## src/rtl/mux_pipe_if.sv

```systemverilog
// Handshake bundle for mux_pipe: N producer channels in, one registered consumer port out.
// The master side is the environment (producers plus consumer); the slave side is the mux.
interface mux_pipe_if #(
    parameter int CHANNELS = 4,
    parameter int WIDTH    = 8,
    parameter int SELW     = 2
);
    logic [SELW-1:0]           sel;
    logic [CHANNELS*WIDTH-1:0] in_data;
    logic [CHANNELS-1:0]       in_valid;
    logic [CHANNELS-1:0]       in_ready;
    logic [WIDTH-1:0]          out_data;
    logic [SELW-1:0]           out_chan;
    logic                      out_valid;
    logic                      out_ready;

    modport master (
        output sel, in_data, in_valid, out_ready,
        input  in_ready, out_data, out_chan, out_valid
    );

    modport slave (
        input  sel, in_data, in_valid, out_ready,
        output in_ready, out_data, out_chan, out_valid
    );
endinterface

```

## src/rtl/mux_pipe.sv

```systemverilog
// Registered N-channel valid/ready mux, external-select or round-robin; 1-cycle accept-to-valid latency.
// Backpressure: a stalled output holds its word and forces every in_ready low; drain and refill share a cycle.
module mux_pipe #(
    parameter int CHANNELS = 4,
    parameter int WIDTH    = 8,
    parameter int MODE     = 0,
    parameter int SELW     = 2
) (
    input  logic         clock,
    input  logic         reset_n,
    mux_pipe_if.slave    bus
);

    logic                load;
    logic                gnt_en;
    logic                gnt_vld;
    logic [SELW-1:0]     gnt;
    logic [WIDTH-1:0]    gnt_dat;
    logic                xfer;

    logic                out_valid_q, out_valid_d;
    logic [WIDTH-1:0]    out_data_q,  out_data_d;
    logic [SELW-1:0]     out_chan_q,  out_chan_d;
    logic [SELW-1:0]     rr_ptr_q,    rr_ptr_d;

    // The output register can take a word when empty or when it is being drained this cycle.
    assign load = !out_valid_q || bus.out_ready;

    always_comb begin
        gnt     = '0;
        gnt_en  = 1'b0;
        gnt_vld = 1'b0;
        if (MODE == 0) begin
            gnt    = bus.sel;
            gnt_en = (int'(bus.sel) < CHANNELS);
            for (int i = 0; i < CHANNELS; i++) begin
                if (gnt_en && (int'(bus.sel) == i)) begin
                    gnt_vld = bus.in_valid[i];
                end
            end
        end else begin
            // Scan in order rr_ptr, rr_ptr+1, ... (mod CHANNELS); first requester wins.
            for (int k = 0; k < CHANNELS; k++) begin
                for (int i = 0; i < CHANNELS; i++) begin
                    if (!gnt_vld && (i == ((int'(rr_ptr_q) + k) % CHANNELS)) && bus.in_valid[i]) begin
                        gnt_vld = 1'b1;
                        gnt     = SELW'(i);
                    end
                end
            end
            gnt_en = gnt_vld;
        end
    end

    always_comb begin
        gnt_dat = '0;
        for (int i = 0; i < CHANNELS; i++) begin
            if (gnt == SELW'(i)) begin
                gnt_dat = bus.in_data[i*WIDTH +: WIDTH];
            end
        end
    end

    // In external-select mode in_ready ignores in_valid so producers see a stable ready.
    always_comb begin
        bus.in_ready = '0;
        for (int i = 0; i < CHANNELS; i++) begin
            bus.in_ready[i] = reset_n && load && gnt_en && (gnt == SELW'(i));
        end
    end

    assign xfer = load && gnt_vld;

    always_comb begin
        out_valid_d = out_valid_q;
        out_data_d  = out_data_q;
        out_chan_d  = out_chan_q;
        rr_ptr_d    = rr_ptr_q;
        if (load) begin
            out_valid_d = gnt_vld;
            if (gnt_vld) begin
                out_data_d = gnt_dat;
                out_chan_d = gnt;
            end
        end
        if ((MODE == 1) && xfer) begin
            rr_ptr_d = (gnt == SELW'(CHANNELS - 1)) ? '0 : gnt + SELW'(1);
        end
    end

    always_ff @(posedge clock or negedge reset_n) begin
        if (!reset_n) begin
            out_valid_q <= 1'b0;
            out_data_q  <= '0;
            out_chan_q  <= '0;
            rr_ptr_q    <= '0;
        end else begin
            out_valid_q <= out_valid_d;
            out_data_q  <= out_data_d;
            out_chan_q  <= out_chan_d;
            rr_ptr_q    <= rr_ptr_d;
        end
    end

    assign bus.out_valid = out_valid_q;
    assign bus.out_data  = out_data_q;
    assign bus.out_chan  = out_chan_q;

    // A stalled word must not change or vanish until the consumer takes it.
    a_stall_hold: assert property (@(posedge clock) disable iff (!reset_n)
        (out_valid_q && !bus.out_ready) |=> (out_valid_q && $stable(out_data_q) && $stable(out_chan_q)));

    a_ready_onehot: assert property (@(posedge clock) disable iff (!reset_n)
        $onehot0(bus.in_ready) && (load || (bus.in_ready == '0)));

endmodule

```

## src/flat_wrapper.sv

```systemverilog
// flat-port wrapper written by rule: the top's interface ports become plain ports
module mux_pipe_flat 
#(
    parameter int CHANNELS = 4,
    parameter int WIDTH    = 8,
    parameter int MODE     = 0,
    parameter int SELW     = 2
)
  (clock, reset_n, bus_sel, bus_in_data, bus_in_valid, bus_out_ready, bus_in_ready, bus_out_data, bus_out_chan, bus_out_valid);
  mux_pipe_if #(.CHANNELS(CHANNELS), .WIDTH(WIDTH), .SELW(SELW)) bus_i ();
  input  logic clock;
  input  logic reset_n;
  input wire logic [$bits(bus_i.sel)-1:0] bus_sel;
  input wire logic [$bits(bus_i.in_data)-1:0] bus_in_data;
  input wire logic [$bits(bus_i.in_valid)-1:0] bus_in_valid;
  input wire logic [$bits(bus_i.out_ready)-1:0] bus_out_ready;
  output wire logic [$bits(bus_i.in_ready)-1:0] bus_in_ready;
  output wire logic [$bits(bus_i.out_data)-1:0] bus_out_data;
  output wire logic [$bits(bus_i.out_chan)-1:0] bus_out_chan;
  output wire logic [$bits(bus_i.out_valid)-1:0] bus_out_valid;
  assign bus_i.sel = bus_sel;
  assign bus_i.in_data = bus_in_data;
  assign bus_i.in_valid = bus_in_valid;
  assign bus_i.out_ready = bus_out_ready;
  assign bus_in_ready = bus_i.in_ready;
  assign bus_out_data = bus_i.out_data;
  assign bus_out_chan = bus_i.out_chan;
  assign bus_out_valid = bus_i.out_valid;
  mux_pipe #(.CHANNELS(CHANNELS), .WIDTH(WIDTH), .MODE(MODE), .SELW(SELW)) u_core (.clock(clock), .reset_n(reset_n), .bus(bus_i));
endmodule
```

## config.mk

```make
export PLATFORM = ihp-sg13g2
export DESIGN_NAME = mux_pipe_flat
export DESIGN_NICKNAME = d
export VERILOG_FILES = /design/src/rtl/mux_pipe_if.sv /design/src/rtl/mux_pipe.sv /design/src/flat_wrapper.sv
export SDC_FILE = /design/constraint.sdc
export NUM_CORES = 1
export LEC_CHECK = 0
export BUFFER_PORTS_ARGS = -buffer_cell sg13g2_buf_2
export CORE_AREA = 18 18 81 84
export CTS_BUF_LIST = sg13g2_buf_4 sg13g2_buf_8
export CTS_CLUSTER_DIAMETER = 100
export CTS_CLUSTER_SIZE = 8
export DETAILED_ROUTE_END_ITERATION = 6
export DIE_AREA = 0 0 99 102
export HOLD_SLACK_MARGIN = 0.05
export PLACE_DENSITY = 0.75
export SLEW_MARGIN = 20
export SYNTH_ARGS = -nofsm -noshare
export SYNTH_HDL_FRONTEND = slang
export SYNTH_SLANG_ARGS = --single-unit
export TNS_END_PERCENT = 30
```

## constraint.sdc

```tcl
create_clock -name clock -period 0.9 [get_ports clock]
set_input_delay 0.09 -clock clock [delete_from_list [all_inputs] [get_ports clock]]
set_output_delay 0.09 -clock clock [all_outputs]
set_load 0.005 [all_outputs]
```

==> Flow_metrics.wiki, run 1 <==
{| class="wikitable"
! Metric !! Value
|-
| PortBufs || 55
|-
| Post-CTS sizing || 0
|-
| Largest buffer count on any clock path || 2
|-
| Pins over their fanout limit || 0
|-
| Mean area per synthesized cell || 24.3 um2
|-
| Multiplexer share of the synthesized area || 0.399
|-
| Largest fanout of any net on the critical path || 5
|-
| Seq/Total Area, Yosys || 0.427
|-
| Total Routing Usage GR || 0.0482
|-
| Required time of the critical path || 0.95 ns
|-
| 1st-pass router iterations || 4
|-
| Area post-placement || 1750 um2
|-
| Mapped Area || 1260 um2
|-
| Via Count || 592
|-
| Delay contributed by the slowest stage of the critical path || 0.19 ns
|-
| Complex-gate fraction of the synthesized area || 0.00718
|-
| Number of DRC violations after detailed routing || 0
|-
| Warnings from Yosys || 1
|-
| Post-Synthesis Net Count || 93
|-
| Clock transition at the registers of the reported paths || 0.04 ns
|-
| Startpoint of the most critical setup path || u_core.bus.out_valid$_DFFE_PN0P_
|-
| Cells taking the most area after synthesis || sg13g2_dfrbpq_1, sg13g2_mux4_1, sg13g2_mux2_1, sg13g2_buf_8, sg13g2_nor2_1
|-
| Unrepaired setup endpoints after global routing || false
|-
| Xor and xnor fraction of the mapped netlist area || 0
|-
| Global placer's final weighted congestion || 0.608
|-
| Area of the core region || 4010 um2
|-
| Commonest cells in the netlist || sg13g2_dfrbpq_1, sg13g2_mux2_1, sg13g2_mux4_1
|-
| Cell Pwr Density || 785 nW/um2
|-
| Gr ovfl total || 0
|-
| Average vias per placed instance || 5.24
|-
| Total Die Area || 10,100 um2
|-
| Post-route standard cell area excluding fillers || 1800 um2
|-
| Startpoint of the most critical register-to-register path || u_core.bus.out_valid$_DFFE_PN0P_
|-
| Number of setup violations in the final report || 0
|-
| H-tree Lvls || 1
|-
| Relative area change from synthesis to final layout || 42.7%
|-
| # nets final || 155
|-
| Starting density of the core || 0.315
|-
| Data arrival time at the worst-slack endpoint || 0.87 ns
|-
| Max-Slew Margin vs Limit || 0.924
|-
| Slew Limit Fails || 0
|-
| Setup Skew || 0.00105 ns
|-
| Startpoint Class || flop
|-
| Flops & latches, synth || 11
|-
| Minimum clock period after layout || 0.822 ns
|-
| Row Count || 17
|-
| Fraction of layout instances using a drive strength above 1 || 0.549
|-
| Final period utilization || 0.913
|-
| Routed wire length per instance || 29.8 um
|-
| Worst path top cell family by delay || simple AND/OR/NAND/NOR gates
|-
| Later-pin clock latency in the skew report || 0.17 ns
|-
| Cell accounting for the most synthesized area || sg13g2_dfrbpq_1
|-
| Worst min-delay path class || in2async
|-
| CP Depth || 5
|-
| Clock tree from TritonCTS || built
|-
| Remaining antenna violation count after routing || 0
|-
| Maximum vdd ir drop || 0.00192 V
|-
| Dominant combinational cell family by area after synthesis || multiplexers
|-
| Post-detailed-placement half-perimeter wirelength || 2.99 mm
|-
| Number of design-rule violations left by the first detailed-router iteration || 26
|-
| Cells on worst reg2reg path || 5
|-
| Boundary pin count || 56
|-
| Number of buffers added to fix hold violations after cts || 0
|-
| Hold_ws || 0.142 ns
|-
| Fraction of post-synthesis cell area in the top cell type by area || 0.427
|-
| Number of sinks handled by clock tree synthesis || 11
|-
| DP Cell Count || 109
|-
| Number of global-route vias before repair || 681
|-
| Non-filler instance count after layout || 113
|-
| TritonCTS Buffers || 3
|-
| Wire length of the first global-routing pass || 5.08 mm
|-
| Final hold vios || 0
|-
| Critical path endpoint category || flop
|-
| Initial antenna violation count || 0
|-
| Standby leakage power || 149 nW
|-
| Pin slew with the least headroom to its limit || 0.191 ns
|-
| Number of buffers inserted to repair setup after CTS || 0
|-
| Number of buffers and inverters on the critical path || 1
|-
| Netlist cell types || 15
|-
| Routed wire length || 3.36 mm
|-
| Cell with the largest stage delay on the worst path || sg13g2_dfrbpq_1
|-
| Gate Count Post-Synth || 52
|-
| Clock root cell || sg13g2_buf_4
|-
| Reg-to-reg setup timing slack || 0.08 ns
|-
| Fraction of the mapped netlist area in simple logic gates || 0.0963
|-
| Number of tap cells added at floorplan || 0
|-
| Capture point of the worst reg-to-reg path || u_core.bus.out_data[3]$_DFFE_PN0P_
|-
| Status || complete, no violations
|-
| CP cell instances || nand2b_2 > nand3_1 > nand2_2 > buf_1 > mux2_1
|-
| Maximum clock frequency || 1220 MHz
|-
| Max capacitance violation total || 0
|-
| Largest net degree at the start of global routing || 8
|-
| Type of the worst setup path || reg2reg
|-
| Horizontal die dimension || 99 um
|-
| Final Power || 0.00141 W
|-
| Primary FF master, synth || sg13g2_dfrbpq_1
|-
| Chip Height || 102 um
|-
| Antenna fix cells || 0
|}
-- worst max path at each step --
stage and endpoint:
2_1_floorplan u_core.bus.out_chan[0]$_DFFE_PN0P_, 3_5_place_dp u_core.bus.out_data[3]$_DFFE_PN0P_, 5_1_grt u_core.bus.out_data[1]$_DFFE_PN0P_, 6_report u_core.bus.out_data[3]$_DFFE_PN0P_, 3_3_place_gp u_core.bus.out_data[3]$_DFFE_PN0P_, 4_1_cts u_core.bus.out_data[3]$_DFFE_PN0P_
-- per-stage QoR --
step                      TNS [ns]  utilization  setup WS (ns)
after floorplan                  0            -         0.0846
after global placement           0        0.437         0.0385
after detailed placement  -0.00240        0.437       -0.00130
after CTS                        0        0.449         0.0803
after global routing             0        0.449         0.0108
final                            0        0.449         0.0785
-- registers in the layout (all words and copies together) (netlist names) --
signal / flops
u_core.bus.out_chan: 2
u_core.bus.out_data: 8
u_core.bus.out_valid: 1
-- worst register-to-register path: cells and delay by family (launching register included) --
kind	cells	stage delay [ns]
and+or+nand+nor	3	0.26
DFF	1	0.19
muxes	1	0.16
buffers and inverters	1	0.10
-- layout by cell type (no fill, tap or decap) --
cell type,n
sg13g2_buf_1,5
sg13g2_buf_2,56
sg13g2_buf_4,3
sg13g2_buf_8,1
sg13g2_dfrbpq_1,11
sg13g2_inv_1,3
sg13g2_mux2_1,11
sg13g2_mux4_1,8
sg13g2_nand2_1,3
sg13g2_nand2_2,1
sg13g2_nand2b_2,1
sg13g2_nand3_1,3
sg13g2_nor2_1,4
sg13g2_nor3_1,2
sg13g2_o21ai_1,1
-- logic make-up after synthesis --
logic type,after synthesis
buffers and inverters,7
DFF,11
muxes,19
AOI/OAI and AO/OA,1
and+or+nand+nor,14
-- metal layers --
layer / vias up / wire length (um) / GRT usage
Metal2: 252 / 1790 / 0.118
Metal5: - / 0 / 0
Metal3: 9 / 1540 / 0.0784
Metal1: 331 / - / -
Metal4: 0 / 31 / 0
-- report_power, final --
part	switching, W	total, W	internal, W
sequential	0.0000369	0.000839	0.000802
clock	0.000100	0.000226	0.000126
combinational	0.000120	0.000349	0.000229
-- layout make-up --
class,count,area (um2)
inverters,2,10.9
multi-input cells,34,635
clock inverters,1,5.44
repair buffers,62,568
clock buffers,3,43.5
flip-flops and latches,11,539
fillers,250,2210
No activity file was read; power rests on OpenSTA's default activity.
==> inputs of run 2 (changes only) <==
==> constraint.sdc (replaced) <==
create_clock -name clock -period 0.9 [get_ports clock]
set_input_delay 0.18 -clock clock [delete_from_list [all_inputs] [get_ports clock]]
set_output_delay 0.18 -clock clock [all_outputs]
set_load 0.005 [all_outputs]
==> run 2 against run 1 <==
  * Sequential power about the same
  * Final cell count increased by 3.5%
  * Cell area increased by 3.8%
  * Sequential share of layout area decreased by 1.0 points
  * Setup slack got worse by 0.062 ns
  * Non-clock buffer count increased by 4
  * Critical path type is now reg2out
  * Largest cell class unchanged
  * Highest routed layer unchanged
==> Flow_metrics.wiki, run 2 (same netlist as run 1, synthesis figures left out) <==
{| class="wikitable"
! Metric !! Value
|-
| Status || complete, no violations
|-
| Sw frac || 0.187
|-
| Pins over their fanout limit || 0
|-
| Area of the core region || 4010 um2
|-
| Slew Limit Fails || 0
|-
| Maximum vdd ir drop || 0.00604 V
|-
| Internal power of the cells || 0.00117 W
|-
| Clock root cell || sg13g2_buf_4
|-
| Total Die Area || 10,100 um2
|-
| Minimum clock period after layout || 0.884 ns
|-
| Later-pin clock latency in the skew report || 0.17 ns
|-
| Type of the worst setup path || reg2out
|-
| Cell Pwr Density || 768 nW/um2
|-
| Area post-placement || 1800 um2
|-
| Total Routing Usage GR || 0.0500
|-
| Number of buffers inserted to repair setup after CTS || 0
|-
| Clock transition at the registers of the reported paths || 0.04 ns
|-
| Largest net degree at the start of global routing || 9
|-
| Starting density of the core || 0.315
|-
| Max FFs per register || 8
|-
| Post-route standard cell area excluding fillers || 1870 um2
|-
| Hold_ws || 0.226 ns
|-
| Horizontal die dimension || 99 um
|-
| Max capacitance violation total || 0
|-
| DRT Metal2 WL || 2.01 mm
|-
| TritonCTS Buffers || 3
|-
| Post-detailed-placement half-perimeter wirelength || 3.00 mm
|-
| 1st-pass router iterations || 4
|-
| Largest buffer count on any clock path || 2
|-
| Number of global-route vias before repair || 675
|-
| Average vias per placed instance || 5.12
|-
| Core utilization of the finished layout || 0.467
|-
| Initial antenna violation count || 0
|-
| Via Count || 599
|-
| Global placer's final weighted congestion || 0.618
|-
| Number of sinks handled by clock tree synthesis || 11
|-
| PortBufs || 55
|-
| Unrepaired setup endpoints after global routing || true
|-
| Routed wire length || 3.40 mm
|-
| Standby leakage power || 147 nW
|-
| Highest routed metal layer || Metal4
|-
| Worst min-delay path class || in2async
|-
| Reported net switching power || 0.000268 W
|-
| Remaining antenna violation count after routing || 0
|-
| # nets final || 159
|-
| Reg power frac || 0.587
|-
| Metal3 WL post-DR || 1.37 mm
|-
| Final period utilization || 0.982
|-
| Wire length of the first global-routing pass || 5.06 mm
|-
| Largest fanout of any net on the critical path || 5
|-
| Boundary pin count || 56
|-
| Pin slew with the least headroom to its limit || 0.208 ns
|-
| Setup Skew || 0.00106 ns
|-
| Startpoint Class || flop
|-
| Proportion of power drawn by combinational gates || 0.250
|-
| Row Count || 17
|-
| Max-Slew Margin vs Limit || 0.917
|-
| Fraction of layout instances using a drive strength above 1 || 0.590
|-
| H-tree Lvls || 1
|-
| Data arrival time at the worst-slack endpoint || 0.70 ns
|-
| Chip Height || 102 um
|-
| Antenna fix cells || 0
|-
| Clock tree from TritonCTS || built
|-
| Routed Metal4 length || 14 um
|-
| Number of DRC violations after detailed routing || 0
|-
| Final hold vios || 0
|-
| Number of tap cells added at floorplan || 0
|-
| Routed wire length per instance || 29.0 um
|-
| Clk network pwr share || 0.163
|-
| Most frequent cells in the layout || sg13g2_buf_2, sg13g2_mux2_1, sg13g2_dfrbpq_1
|-
| Number of setup violations in the final report || 0
|-
| Maximum clock frequency || 1130 MHz
|-
| Number of design-rule violations left by the first detailed-router iteration || 58
|-
| Gr ovfl total || 0
|-
| Relative area change from synthesis to final layout || 48.1%
|-
| Commonest non-fill, non-tap cell in the layout || sg13g2_buf_2
|-
| Critical path endpoint category || primary output
|-
| Required time of the critical path || 0.72 ns
|}
## run 2: changes by cell type in the layout (fill, tap and decap cells not counted)
cell             change
sg13g2_buf_1         +1
sg13g2_buf_2         +2
sg13g2_buf_8         +1
sg13g2_dfrbpq_1      -1
sg13g2_dfrbpq_2      +1
sg13g2_nand2_1       -1
sg13g2_nand2_2       +1
sg13g2_nor3_1        -2
sg13g2_nor3_2        +2
## run 2: path summary, 6_finish.rpt
kind / from / end / slack (ns) / cells past startpoint
min in group clock: bus_out_ready / u_core.bus.out_valid$_DFFE_PN0P_ / 0.24 / 3
setup reg to reg: u_core.bus.out_valid$_DFFE_PN0P_ / u_core.bus.out_data[5]$_DFFE_PN0P_ / 0.09 / 5
hold reg to reg: u_core.bus.out_chan[1]$_DFFE_PN0P_ / u_core.bus.out_chan[1]$_DFFE_PN0P_ / 0.30 / 2
hold / removal: reset_n / u_core.bus.out_valid$_DFFE_PN0P_ / 0.23 / 1
setup / recovery: u_core.bus.out_valid$_DFFE_PN0P_ / bus_in_ready[1] / 0.02 / 4
max in group asynchronous: reset_n / u_core.bus.out_chan[0]$_DFFE_PN0P_ / 0.40 / 2
## run 2: cell type report
| cell class | count | area [um2] |
|---|---|---|
| Inverter | 2 | 10.9 |
| Clock inverter | 1 | 5.44 |
| Timing Repair Buffer | 66 | 617 |
| Sequential cell | 11 | 541 |
| Fill cell | 236 | 2140 |
| Clock buffer | 3 | 43.5 |
| Multi-Input combinational cell | 34 | 653 |
## run 2: worst max-delay path, cell delays in order, from the launching register on
cell and delay, ns:
sg13g2_dfrbpq_2 0.20, sg13g2_nand2b_2 0.06, sg13g2_nand2_2 0.08, sg13g2_nor3_2 0.09
sg13g2_buf_2 0.11
## run 2: repair_timing
action / CTS / global route
gates cloned: 0 / 0
gates resized for setup: 2 / 2
pin swaps: 0 / 1
setup endpoints to repair: 1 / 4
hold buffers: 0 / 0
## run 2: power groups by stage
stage	sequential (W)	clock (W)	combinational, W
after CTS	0.000845	0.000236	0.000366
after global placement	0.000849	0	0.000354
after floorplan	0.000844	0	0.000171
after detailed placement	0.000850	0	0.000363
after global routing	0.000853	0.000254	0.000392
final	0.000842	0.000235	0.000359
## run 2: metal layers
metal | up-vias | global-route usage
Metal1 | 339 | -
Metal3 | 6 | 0.0687
Metal5 | - | 0
Metal2 | 254 | 0.138
Metal4 | 0 | 0
## run 2: metrics by stage
step	TNS [ns]	worst slack, ns	instances	total power [W]
global route	-0.0649	-0.0288	117	0.00150
CTS	0	0.00497	117	0.00145
floorplan	0	0.00294	52	0.00102
detailed placement	-0.603	-0.0689	113	0.00121
finish	0	0.0163	117	0.00144
global placement	-0.211	-0.0244	113	0.00120
